File: src/rtl/pc_fetch_unit_if.sv
// Fetch-unit bundle: next-PC loop, redirect, imem request/response and decode handoff.
// master = fetch unit side, slave = surrounding pipeline / memory side.
interface pc_fetch_unit_if #(
    parameter int ADDR_W = 32,
    parameter int DATA_W = 32
);
    logic [ADDR_W-1:0] program_counter;
    logic [ADDR_W-1:0] program_counter_next;
    logic              flush;
    logic [ADDR_W-1:0] flush_pc;
    logic              imem_req_valid;
    logic              imem_req_ready;
    logic [ADDR_W-1:0] imem_req_addr;
    logic              imem_rsp_valid;
    logic [DATA_W-1:0] imem_rsp_data;
    logic              instr_valid;
    logic              instr_ready;
    logic [DATA_W-1:0] instr_data;
    logic [ADDR_W-1:0] instr_pc;
    logic              fetch_fault;

    modport master (
        output program_counter, imem_req_valid, imem_req_addr,
        output instr_valid, instr_data, instr_pc, fetch_fault,
        input  program_counter_next, flush, flush_pc,
        input  imem_req_ready, imem_rsp_valid, imem_rsp_data, instr_ready
    );

    modport slave (
        input  program_counter, imem_req_valid, imem_req_addr,
        input  instr_valid, instr_data, instr_pc, fetch_fault,
        output program_counter_next, flush, flush_pc,
        output imem_req_ready, imem_rsp_valid, imem_rsp_data, instr_ready
    );
endinterface

File: src/rtl/pc_fetch_unit.sv
// PC register and single-outstanding imem fetch with valid/ready handoff to decode.
// Optional misaligned-PC fault trap enabled by defining PC_ALIGN_CHECK_EN.
module pc_fetch_unit #(
    parameter int                ADDR_W   = 32,
    parameter int                DATA_W   = 32,
    parameter logic [ADDR_W-1:0] RESET_PC = '0
) (
    input  logic             clk,
    input  logic             reset,
    pc_fetch_unit_if.master  bus
);
    localparam logic [2:0] S_IDLE  = 3'd0;
    localparam logic [2:0] S_REQ   = 3'd1;
    localparam logic [2:0] S_WAIT  = 3'd2;
    localparam logic [2:0] S_HOLD  = 3'd3;
    localparam logic [2:0] S_DRAIN = 3'd4;
    localparam logic [2:0] S_FAULT = 3'd5;

`ifdef PC_ALIGN_CHECK_EN
    localparam logic [ADDR_W-1:0] ALIGN_MASK = '0;
`else
    localparam logic [ADDR_W-1:0] ALIGN_MASK = ADDR_W'(3);
`endif

    logic [2:0]        state_q, state_d;
    logic [ADDR_W-1:0] pc_q, pc_d;
    logic [ADDR_W-1:0] stale_q, stale_d;
    logic              pend_q, pend_d;
    logic [DATA_W-1:0] instr_data_q, instr_data_d;
    logic [ADDR_W-1:0] instr_pc_q, instr_pc_d;

    logic [ADDR_W-1:0] flush_tgt, next_tgt;
    logic              flush_bad, next_bad, pc_bad;

    assign flush_tgt = bus.flush_pc & ~ALIGN_MASK;
    assign next_tgt  = bus.program_counter_next & ~ALIGN_MASK;
    assign flush_bad = |flush_tgt[1:0];
    assign next_bad  = |next_tgt[1:0];
    assign pc_bad    = |pc_q[1:0];

    always_comb begin
        state_d      = state_q;
        pc_d         = pc_q;
        stale_d      = stale_q;
        pend_d       = pend_q;
        instr_data_d = instr_data_q;
        instr_pc_d   = instr_pc_q;
        if (bus.flush) pc_d = flush_tgt;
        unique case (state_q)
            S_IDLE: begin
                if (bus.flush) state_d = flush_bad ? S_FAULT : S_REQ;
                else           state_d = pc_bad ? S_FAULT : S_REQ;
            end
            S_REQ: begin
                // A stalled request keeps its address after a redirect
                if (bus.flush && !pend_q && !bus.imem_req_ready) begin
                    pend_d  = 1'b1;
                    stale_d = pc_q;
                end
                if (bus.imem_req_ready) begin
                    pend_d  = 1'b0;
                    state_d = (bus.flush || pend_q) ? S_DRAIN : S_WAIT;
                end
            end
            S_WAIT: begin
                if (bus.imem_rsp_valid && !bus.flush) begin
                    instr_data_d = bus.imem_rsp_data;
                    instr_pc_d   = pc_q;
                    state_d      = S_HOLD;
                end else if (bus.imem_rsp_valid) begin
                    state_d = flush_bad ? S_FAULT : S_REQ;
                end else if (bus.flush) begin
                    state_d = S_DRAIN;
                end
            end
            S_HOLD: begin
                if (bus.flush) begin
                    state_d = flush_bad ? S_FAULT : S_REQ;
                end else if (bus.instr_ready) begin
                    pc_d    = next_tgt;
                    state_d = next_bad ? S_FAULT : S_REQ;
                end
            end
            S_DRAIN: begin
                if (bus.imem_rsp_valid) begin
                    if (bus.flush) state_d = flush_bad ? S_FAULT : S_REQ;
                    else           state_d = pc_bad ? S_FAULT : S_REQ;
                end
            end
            S_FAULT: begin
                if (bus.flush && !flush_bad) state_d = S_REQ;
            end
            default: state_d = S_IDLE;
        endcase
    end

    always_ff @(posedge clk or posedge reset) begin
        if (reset) begin
            state_q      <= S_IDLE;
            pc_q         <= RESET_PC;
            stale_q      <= '0;
            pend_q       <= 1'b0;
            instr_data_q <= '0;
            instr_pc_q   <= '0;
        end else begin
            state_q      <= state_d;
            pc_q         <= pc_d;
            stale_q      <= stale_d;
            pend_q       <= pend_d;
            instr_data_q <= instr_data_d;
            instr_pc_q   <= instr_pc_d;
        end
    end

`ifdef PC_ALIGN_CHECK_EN
    logic fault_q, fault_d;

    assign fault_d = (state_d == S_FAULT);

    always_ff @(posedge clk or posedge reset) begin
        if (reset) fault_q <= 1'b0;
        else       fault_q <= fault_d;
    end

    assign bus.fetch_fault = fault_q;
`else
    assign bus.fetch_fault = 1'b0;
`endif

    assign bus.program_counter = pc_q;
    assign bus.imem_req_valid  = (state_q == S_REQ);
    assign bus.imem_req_addr   = pend_q ? stale_q : pc_q;
    assign bus.instr_valid     = (state_q == S_HOLD);
    assign bus.instr_data      = instr_data_q;
    assign bus.instr_pc        = instr_pc_q;
endmodule

File: src/flat_wrapper.sv
// flat-port wrapper written by rule: the top's interface ports become plain ports
module pc_fetch_unit_flat 
#(
    parameter int                ADDR_W   = 32,
    parameter int                DATA_W   = 32,
    parameter logic [ADDR_W-1:0] RESET_PC = '0
)
  (clk, reset, bus_program_counter, bus_imem_req_valid, bus_imem_req_addr, bus_instr_valid, bus_instr_data, bus_instr_pc, bus_fetch_fault, bus_program_counter_next, bus_flush, bus_flush_pc, bus_imem_req_ready, bus_imem_rsp_valid, bus_imem_rsp_data, bus_instr_ready);
  pc_fetch_unit_if #(.ADDR_W(ADDR_W), .DATA_W(DATA_W)) bus_i ();
  input  logic clk;
  input  logic reset;
  output wire logic [$bits(bus_i.program_counter)-1:0] bus_program_counter;
  output wire logic [$bits(bus_i.imem_req_valid)-1:0] bus_imem_req_valid;
  output wire logic [$bits(bus_i.imem_req_addr)-1:0] bus_imem_req_addr;
  output wire logic [$bits(bus_i.instr_valid)-1:0] bus_instr_valid;
  output wire logic [$bits(bus_i.instr_data)-1:0] bus_instr_data;
  output wire logic [$bits(bus_i.instr_pc)-1:0] bus_instr_pc;
  output wire logic [$bits(bus_i.fetch_fault)-1:0] bus_fetch_fault;
  input wire logic [$bits(bus_i.program_counter_next)-1:0] bus_program_counter_next;
  input wire logic [$bits(bus_i.flush)-1:0] bus_flush;
  input wire logic [$bits(bus_i.flush_pc)-1:0] bus_flush_pc;
  input wire logic [$bits(bus_i.imem_req_ready)-1:0] bus_imem_req_ready;
  input wire logic [$bits(bus_i.imem_rsp_valid)-1:0] bus_imem_rsp_valid;
  input wire logic [$bits(bus_i.imem_rsp_data)-1:0] bus_imem_rsp_data;
  input wire logic [$bits(bus_i.instr_ready)-1:0] bus_instr_ready;
  assign bus_program_counter = bus_i.program_counter;
  assign bus_imem_req_valid = bus_i.imem_req_valid;
  assign bus_imem_req_addr = bus_i.imem_req_addr;
  assign bus_instr_valid = bus_i.instr_valid;
  assign bus_instr_data = bus_i.instr_data;
  assign bus_instr_pc = bus_i.instr_pc;
  assign bus_fetch_fault = bus_i.fetch_fault;
  assign bus_i.program_counter_next = bus_program_counter_next;
  assign bus_i.flush = bus_flush;
  assign bus_i.flush_pc = bus_flush_pc;
  assign bus_i.imem_req_ready = bus_imem_req_ready;
  assign bus_i.imem_rsp_valid = bus_imem_rsp_valid;
  assign bus_i.imem_rsp_data = bus_imem_rsp_data;
  assign bus_i.instr_ready = bus_instr_ready;
  pc_fetch_unit #(.ADDR_W(ADDR_W), .DATA_W(DATA_W), .RESET_PC(RESET_PC)) u_core (.clk(clk), .reset(reset), .bus(bus_i));
endmodule
File: config.mk
export PLATFORM = ihp-sg13g2
export DESIGN_NAME = pc_fetch_unit_flat
export DESIGN_NICKNAME = d
export VERILOG_FILES = /design/src/rtl/pc_fetch_unit_if.sv /design/src/rtl/pc_fetch_unit.sv /design/src/flat_wrapper.sv
export SDC_FILE = /design/constraint.sdc
export NUM_CORES = 1
export LEC_CHECK = 0
export BUFFER_PORTS_ARGS = -buffer_cell sg13g2_buf_1
export CELL_PAD_IN_SITES_DETAIL_PLACEMENT = 1
export CELL_PAD_IN_SITES_GLOBAL_PLACEMENT = 2
export CORE_UTILIZATION = 37
export DETAILED_ROUTE_END_ITERATION = 12
export GPL_ROUTABILITY_DRIVEN = 0
export MAX_ROUTING_LAYER = Metal4
export PLACE_DENSITY_LB_ADDON = 0.15
export SLEW_MARGIN = 40
export SYNTH_ARGS = -nofsm -noshare
export SYNTH_HDL_FRONTEND = slang
export SYNTH_SLANG_ARGS = --single-unit
File: constraint.sdc
create_clock -name clk -period 6.4 [get_ports clk]
set_input_delay 0.32 -clock clk [delete_from_list [all_inputs] [get_ports clk]]
set_output_delay 0.32 -clock clk [all_outputs]
set_load 0.01 [all_outputs]
=== After elaboration in Yosys (flattened, before gate mapping) ===
Cells that the tools add are included.

* Equality and inequality tests: 10
* Mux-type cells: 19
* Reductions and logical operators: 14

{| class="wikitable"
|+ Operators with widths
! kind !! count
|-
| $mux W32 || 5
|-
| $mux W3 || 11
|-
| $pmux W3 S6 || 1
|-
| $eq A3 B2 Y1 const B || 2
|-
| $eq A3 B3 Y1 const B || 2
|-
| $reduce_and A2 Y1 || 3
|-
| $reduce_and A5 Y1 || 1
|-
| $ne A2 B2 Y1 const B || 2
|-
| $ne A4 B3 Y1 const B || 1
|-
| $eq A3 B1 Y1 const B || 1
|-
| $logic_and A1 B1 Y1 || 3
|-
| $logic_not A1 Y1 || 3
|-
| $logic_not A3 Y1 || 1
|-
| $ne A3 B1 Y1 const B || 1
|-
| $mux W1 || 2
|-
| $ne A2 B1 Y1 const B || 1
|-
| $reduce_bool A2 Y1 || 1
|-
| $reduce_or A2 Y1 || 1
|-
| $logic_or A1 B1 Y1 || 1
|}

* Register bits after elaboration: 132
* Bits of input ports: 102
* Output and inout bits: 131
* Logic and storage cells: 49

=== Logic depth before layout (Yosys ltp) ===
Gate-level depths: netlist of run 1.

* Word-level depth: 5
* Gate-level depth with buffers: 8
* Gate-level depth less buffers: 5

=== Worst setup path before layout of run 1 ===
Ideal clock, no wire load.

* Path type: input port to flip-flop
* From: input bus_flush
* To: register u_core.instr_data_q[0] (netlist: u_core.bus.instr_data[0])
* Setup time: 0.118 ns
* Arrival: 0.983 ns
* Data required time: 6.282 ns
* Slack: 5.299 ns
* Cell stages on the path: 7
* Buffers on the path: 3
* Cell sequence: buf_2 > nand2b_1 > nor3_2 > nand2_2 > buf_8 > buf_8 > mux2_1

* Cells in the longest elaborated chain, start to end: 3

{| class="wikitable"
|+ RTL lines
! what !! line !! source
|-
| start, declared || flat_wrapper.sv:20 || <nowiki>input wire logic [$bits(bus_i.flush)-1:0] bus_flush;</nowiki>
|-
| $logic_not A1 Y1 || pc_fetch_unit.sv:66 || <nowiki>if (bus.imem_rsp_valid && !bus.flush) begin</nowiki>
|-
| $logic_and A1 B1 Y1 || pc_fetch_unit.sv:66 ||
|-
| $reduce_and A2 Y1 (no line) || -- ||
|-
| end signal, assigned || pc_fetch_unit.sv:110 || <nowiki>instr_data_q <= instr_data_d;</nowiki>
|-
| end, declared || pc_fetch_unit.sv:29 || <nowiki>logic [DATA_W-1:0] instr_data_q, instr_data_d;</nowiki>
|}

No other way between the ends.
A chain may end at the register's enable or synchronous reset.

=== Final worst setup path of run 1 ===
* From: register u_core.pend_q
* To: output bus_imem_req_addr[10]

* Cells in the longest elaborated chain, start to end: 1

{| class="wikitable"
|+ RTL lines
! what !! line !! source
|-
| start, declared || pc_fetch_unit.sv:28 || <nowiki>logic pend_q, pend_d;</nowiki>
|-
| start signal, assigned || pc_fetch_unit.sv:109 || <nowiki>pend_q <= pend_d;</nowiki>
|-
| $mux W32 || pc_fetch_unit.sv:132 || <nowiki>assign bus.imem_req_addr = pend_q ? stale_q : pc_q;</nowiki>
|-
| end, declared || flat_wrapper.sv:14 || <nowiki>output wire logic [$bits(bus_i.imem_req_addr)-1:0] bus_imem_req_addr;</nowiki>
|}

No other way between the ends.

==> metrics.md, run 1 <==
| Metric | Value |
|---|---|
| Status | finished, violations left |
| Failing checks | max-fanout violations |
| Clock sink total | 132 |
| Switching share of power | 0.212 |
| DRT Pass-1 Iters | 4 |
| Fin crit period | 1940 ps |
| TritonCTS Buffers | 49 |
| Worst EP arrival | 1620 ps |
| Largest net degree at the start of global routing | 17 |
| Vias | 4414 |
| Hold_ws | 114 ps |
| Hold-fix buffers, CTS | 0 |
| Switch Pwr | 0.000690 W |
| Layout Nets | 861 |
| Vias in the first global route | 5109 |
| Antenna Violating Nets Remaining | 0 |
| Clock Tree Buf Depth | 3 |
| Reg power frac | 0.492 |
| Synthesized flop and latch total | 132 |
| Setup bufs post-CTS | 0 |
| Hold depth | 3 |
| Ports | 233 |
| Fillers | 1826 |
| Pwr Density | 235 nW/um^2 |
| Share of layout cells above drive strength 1 | 0.0696 |
| Avg Inst Size Synth | 23.6 sq um |
| Max Clock Skew | 4.30 ps |
| Post-DP HPWL | 20100 microns |
| CP Capture Type | output port |
| Crit path launch type | register |
| Post-synth top cells | 132 x dfrbpq_1, 130 x mux2_1, 36 x nand2_1 |
| DIE WIDTH | 206 microns |
| Routed WL per cell | 33.3 microns |
| Setup tns final | 0 ps |
| Number of inserted diodes | 0 |
| R2r startpoint | u_core.state_q[1]$_DFFE_PP0P_ |
| Register area share after synthesis | 0.599 |
| Leading cell type by number of instances after synthesis | dfrbpq_1 |
| Synth area leaders | dfrbpq_1 60%, mux2_1 22%, o21ai_1 2.9%, a21oi_1 2.9%, nor2b_1 2.5% |
| Initial Utilization | 0.381 |
| Initial antenna violation count | 0 |
| Final Setup Violations | 0 |
| Post-synth top area cell | dfrbpq_1 |
| Register area | 6470 sq um |
| Worst Tran Pin Value | 300 ps |
| RSZ-0062 raised after global routing | no |
| Die ar. | 42400 sq um |
| Mapped Area | 10800 sq um |
| Cells after synthesis | 457 |
| TritonCTS clock tree | built |
| Post-CTS sizing | 0 |
| Worst Path Required | 6080 ps |
| Hold Crit Start | bus_flush_pc[30] |
| Max Cap Viol | 0 |
| Area Growth Syn to Fin | 28.0% |
| Max-fanout violation count | 1 |
| Global route overflow | 0 |
| Critical path's slowest cell | buf_1 |
| Design Area, Final | 13800 sq um |
| First-pass GRT wire length | 38000 microns |
| CP Launch Point | u_core.pend_q$_DFFE_PP0P_ |
| WL final | 25300 microns |
| Critical path class | reg2out |
| Tap cells | 0 |
| Die H | 206 microns |
| Vias/cell | 5.80 |
| Area of the multi-input gates | 3730 sq um |
| Worst R2R Path Depth | 8 |
| CORE AREA | 28300 sq um |
| Most common cell on crit path | buf_1 |
| Max Fclk | 0.515 GHz |
| Relative slew slack | 0.880 |
| Worst vdd ir | 3.37 mV |
| Final hold vios | 0 |
| CP cell instances | buf_1 -> buf_1 -> buf_1 -> mux2_1 -> buf_1 |
| Tcrit/Tclk final | 0.303 |
| Crit-path max FO | 8 |
| Max incr delay on CP | 280 ps |
| Ys flop type | dfrbpq_1 |
| Combinational fraction of design power | 0.188 |
| # DRC | 0 |
| Number of port buffers | 227 |
| Share of the synthesized area in the top cell type | 0.599 |
| Worst hold path type | in2reg |
| LEAKAGE | 942 nW |
| Clock transition at path regs | 20 ps |
| GRT Overall Usage | 0.110 |
| Clock share of power | 0.319 |
| H-tree Lvls | 5 |
| Placed Instance Area | 12300 sq um |
| Latest clock arrival within the worst-skew pair | 370 ps |
| Post-synth cell types | 25 |
| Rows | 44 |
| Max-slew violation count | 0 |
| Syn nets | 559 |
| Yosys warns | 1 |
| Starting DRC count in detailed routing | 126 |
| Power Internal | 0.00256 W |
| Root buffer cell | buf_8 |
cells in the final DEF, fill, tap and decap left out, drive strengths merged:
master	n
nand2	37
mux2	130
and2	4
nor2b	31
a21oi	34
or2	2
nor4	1
buf	334
o21ai	35
nor3	3
nand2b	2
inv	7
nor2	5
and3	2
nand3	1
tielo	1
dfrbpq	132
worst max-delay path, delay by kind of cell (launching register included):
kind,cells,cell delay (ps)
multiplexers,1,230
flip-flops,1,180
buffers and inverters,4,850
state kept, by name (all words and copies together) (netlist names):
name / count
u_core.bus.instr_data: 32
u_core.bus.instr_pc: 32
u_core.bus.program_counter: 32
u_core.stale_q: 32
u_core.state_q: 3
u_core.pend_q: 1
cells by family after synthesis:
logic type,Yosys count,synth area share
buf+inv,37,0.0545
mux,130,0.219
flops,132,0.599
other cells,1,0.000672
simple gates,88,0.0693
compound gates,69,0.0580
metal layers:
metal,GRT usage,vias up,wire (microns)
Metal5,-,-,0
Metal4,0,0,33
Metal3,0.135,18,12200
Metal2,0.189,2095,13100
Metal1,-,2301,-
stage by stage:
stage               setup slack [ps]  instances   util  power [W]
finish                          4460        761  0.488    0.00325
detailed placement              4420        708  0.434    0.00223
global route                    4280        761  0.488    0.00339
floorplan                       3620        457      -    0.00200
CTS                             4380        761  0.488    0.00328
global placement                4490        708  0.434    0.00222
power groups by stage:
stage                     Sequential [W]  Combinational (W)  Clock (W)
after floorplan                  0.00162           0.000378          0
after global placement           0.00160           0.000619          0
after detailed placement         0.00161           0.000625          0
after CTS                        0.00160           0.000631    0.00105
after global routing             0.00162           0.000674    0.00109
final                            0.00160           0.000612    0.00104
area by class of cell:
cell class / count / area share
Inverter: 3 / 0.00118
Clock buffer: 49 / 0.109
Clock inverter: 4 / 0.00158
Tie cell: 1 / 0.000525
Multi-Input combinational cell: 287 / 0.270
Sequential cell: 132 / 0.468
Timing Repair Buffer: 285 / 0.150
final timing paths:
path / end / slack [ps]
worst min-delay path: u_core.bus.program_counter[30]$_DFF_PP0_ / 110
worst max register to register: u_core.bus.instr_data[11]$_DFFE_PP0P_ / 4680
worst max-delay path: bus_imem_req_addr[10] / 4460
worst min register to register: u_core.bus.instr_data[9]$_DFFE_PP0P_ / 310
min in group asynchronous: u_core.bus.instr_data[29]$_DFFE_PP0P_ / 250
max in group asynchronous: u_core.stale_q[26]$_DFFE_PP0P_ / 4880
No activity file was read; power rests on OpenSTA's default activity.
==> run 2, diff against run 1 <==
--- a/config.mk
+++ b/config.mk
@@ -5,10 +5,11 @@
 export SDC_FILE = /design/constraint.sdc
 export NUM_CORES = 1
 export LEC_CHECK = 0
+export ABC_AREA = 1
 export BUFFER_PORTS_ARGS = -buffer_cell sg13g2_buf_1
 export CELL_PAD_IN_SITES_DETAIL_PLACEMENT = 1
 export CELL_PAD_IN_SITES_GLOBAL_PLACEMENT = 2
-export CORE_UTILIZATION = 37
+export CORE_UTILIZATION = 29
 export DETAILED_ROUTE_END_ITERATION = 12
 export GPL_ROUTABILITY_DRIVEN = 0
 export MAX_ROUTING_LAYER = Metal4
==> constraint.sdc (replaced) <==
create_clock -name clk -period 1.65 [get_ports clk]
set_input_delay 0.0825 -clock clk [delete_from_list [all_inputs] [get_ports clk]]
set_output_delay 0.0825 -clock clk [all_outputs]
set_load 0.01 [all_outputs]
==> metrics.md, run 2 <==
| Metric | Value |
|---|---|
| TritonCTS Buffers | 49 (unchanged) |
| Number of port buffers | 227 (unchanged) |
| Placed Instance Area | 12500 sq um (+1.3%) |
| Area of the multi-input gates | 3450 sq um (-7.6%) |
| Worst hold path type | in2reg |
| Setup tns final | 0 ps (unchanged) |
| Placed insts | 869 (+23%) |
| Fin crit period | 1540 ps |
| Hold depth | 4 (+1) |
| Syn nets | 703 (+26%) |
| Root buffer cell | buf_8 |
| Register area share after synthesis | 0.602 (+0.00335) |
| Max-slew violation count | 0 (unchanged) |
| Worst EP arrival | 1790 ps (+170 ps) |
| Starting DRC count in detailed routing | 222 (+76%) |
| Ports | 233 (unchanged) |
| Max Clock Skew | 8.86 ps (+4.57 ps) |
| Initial antenna violation count | 0 (unchanged) |
| Final Setup Violations | 0 (unchanged) |
| Cells after synthesis | 601 (+32%) |
| Register area | 6470 sq um (unchanged) |
| R2r startpoint | u_core.state_q[0]$_DFFE_PP0P_ |
| Final hold vios | 0 (unchanged) |
| RSZ-0062 raised after global routing | no |
| Latest clock arrival within the worst-skew pair | 370 ps (about the same) |
| CP Capture Type | register |
| FF-to-FF End | u_core.bus.program_counter[28]$_DFF_PP0_ |
| Pwr Density | 825 nW/um^2 (+250%) |
| Max-fanout violation count | 1 (unchanged) |
| Worst Path Required | 1900 ps (-4180 ps) |
| Largest net degree at the start of global routing | 17 (unchanged) |
| Avg Inst Size Synth | 17.9 sq um (-24%) |
| Failing checks | max-fanout violations |
| Status | finished, violations left |
| Post-synth top cells | 164 x nand2_1, 132 x dfrbpq_1, 100 x o21ai_1 |
| Clock transition at path regs | 30 ps (about the same) |
| DIE WIDTH | 227 microns (+10%) |
| Share of layout cells above drive strength 1 | 0.0632 (-0.00647) |
| Clock sink total | 132 (unchanged) |
| Pre-CTS setup slack | 222 ps (-4200 ps) |
| Tcrit/Tclk final | 0.932 |
| Clock Tree Buf Depth | 3 (unchanged) |
| H-tree Lvls | 5 (unchanged) |
| Max Cap Viol | 0 (unchanged) |
| Worst Tran Pin Value | 285 ps (-15.0 ps) |
| Crit-path max FO | 8 (unchanged) |
| Fin worst setup slack | 112 ps (-4350 ps) |
| Commonest non-fill, non-tap cell in the layout | buf_1 |
| Synth area leaders | dfrbpq_1 60%, nand2_1 11%, o21ai_1 8.5%, nand3_1 5.7%, mux2_1 5.4% |
| Area Growth Syn to Fin | 44.2% |
| Crit path launch type | register |
| CP Launch Point | u_core.state_q[0]$_DFFE_PP0P_ |
| Antenna Violating Nets Remaining | 0 (unchanged) |
| Fillers | 2508 (+37%) |
| Final std cells w/o fill | 1013 (+33%) |
| CP endpoint | u_core.bus.program_counter[28]$_DFF_PP0_ |
| Global route overflow | 0 (unchanged) |
| Die H | 227 microns (+10%) |
| Share of the synthesized area in the top cell type | 0.602 (+0.00335) |
| Worst vdd ir | 16.8 mV (+400%) |
| Max Fclk | 0.650 GHz |
| Final Util | 0.426 (-0.0611) |
| Relative slew slack | 0.886 (+0.00599) |
| Vias in the first global route | 6232 (+22%) |
| Yosys warns | 1 (unchanged) |
| Layout Nets | 1113 (+29%) |
| Tap cells | 0 (unchanged) |
| Number of inserted diodes | 0 (unchanged) |
| Setup bufs post-CTS | 0 (unchanged) |
| Gr busiest metal | Metal2 |
| Routed WL per cell | 30.1 microns (-9.6%) |
| # DRC | 0 (unchanged) |
| CORE AREA | 36300 sq um (+28%) |
| Design Area, Final | 15500 sq um (+12%) |
| Post-synth cell types | 21 (-16%) |
| Critical path class | reg2reg |
| Post-synth top area cell | dfrbpq_1 |
| DRT Pass-1 Iters | 4 (unchanged) |
| Mapped Area | 10700 sq um (-0.55%) |
| LEAKAGE | 1330 nW (+41%) |
| Leading cell type by number of instances after synthesis | nand2_1 |
| Rows | 50 (+14%) |
| Vias | 5544 (+26%) |
| Setup slack, reg-to-reg | 110 ps (-4570 ps) |
| Synthesized flop and latch total | 132 (unchanged) |
| Die ar. | 51700 sq um (+22%) |
| Worst R2R Path Depth | 7 (-1) |
| Metal3 Track Usage GR | 0.128 (-0.00773) |
| TritonCTS clock tree | built |
| GRT Metal2 Usage | 0.191 (+0.00160) |
| GRT Overall Usage | 0.109 (-0.00192) |
| Ys flop type | dfrbpq_1 |
| Vias/cell | 5.47 (-5.6%) |
| WL final | 30500 microns (+20%) |
| GR Layer Usage Metal4 | 0.00220 (+0.00220) |
| First-pass GRT wire length | 46200 microns (+22%) |
| Post-DP HPWL | 23000 microns (+14%) |
| Commonest cells after routing, fill and taps aside | 302 x buf_1, 164 x nand2_1, 132 x dfrbpq_1 |
| Initial Utilization | 0.296 (-0.0851) |
[run 2: per-layer routing]
metal | part of all wire | routed length [microns]
Metal2 | 0.53 | 16200
Metal3 | 0.46 | 13900
Metal4 | 0.012 | 357
Metal5 | 0 | 0
[run 2: timing repair]
item | 4_1_cts | 5_1_grt
hold buffers | 91 | 0
endpoints found under the hold margin | 62 | 0
endpoints found under the setup margin | 0 | 10
resized for setup | 0 | 3
[run 2: kinds of logic (layout without fill, tap and decap cells)]
logic type             after synthesis  count (layout)  share of synthesized area
and+or+nand+nor                    243             243                      0.177
DFF                                132             132                      0.602
AOI/OAI and AO/OA                  105             105                     0.0892
buffers and inverters               88             500                     0.0761
muxes                               32              32                     0.0541
other                                1               1                   0.000676
[run 2: cell type report]
| class | instances | share of cell area |
|---|---|---|
| flip-flops and latches | 132 | 0.418 |
| clock inverters | 4 | 0.00141 |
| repair buffers | 402 | 0.244 |
| inverters | 45 | 0.0162 |
| tie cells | 1 | 0.000469 |
| clock buffers | 49 | 0.0972 |
| multi-input cells | 380 | 0.223 |
[run 2: critical path, stage by stage (launching register included)]
cell,delay [ps]
dfrbpq_1,250
nand3_1,160
nor2_2,170
buf_1,210
o21ai_1,100
a21oi_1,90
a21oi_1,40
dlygate4sd3_1,400
[run 2: metrics by stage]
stage          hold slack [ps]  total power, W
6_report                  22.7          0.0128
5_1_grt                   17.2          0.0134
4_1_cts                   2.66          0.0129
3_5_place_dp               257         0.00864
3_3_place_gp               254         0.00857
2_1_floorplan              186         0.00755
[run 2: worst min path at each step]
stage / start / end / slack, ps
after floorplan: bus_flush_pc[28] / u_core.bus.program_counter[28]$_DFF_PP0_ / 190
after global placement: bus_flush_pc[28] / u_core.bus.program_counter[28]$_DFF_PP0_ / 250
after detailed placement: bus_flush_pc[28] / u_core.bus.program_counter[28]$_DFF_PP0_ / 260
after CTS: bus_imem_req_ready / u_core.pend_q$_DFFE_PP0P_ / 3
after global routing: bus_imem_req_ready / u_core.pend_q$_DFFE_PP0P_ / 20
final: bus_imem_req_ready / u_core.pend_q$_DFFE_PP0P_ / 20
[run 2: report_power, final]
part / internal (W) / switching (W) / total [W]
combinational: 0.00104 / 0.00143 / 0.00247
sequential: 0.00584 / 0.000400 / 0.00624
clock: 0.00288 / 0.00118 / 0.00405
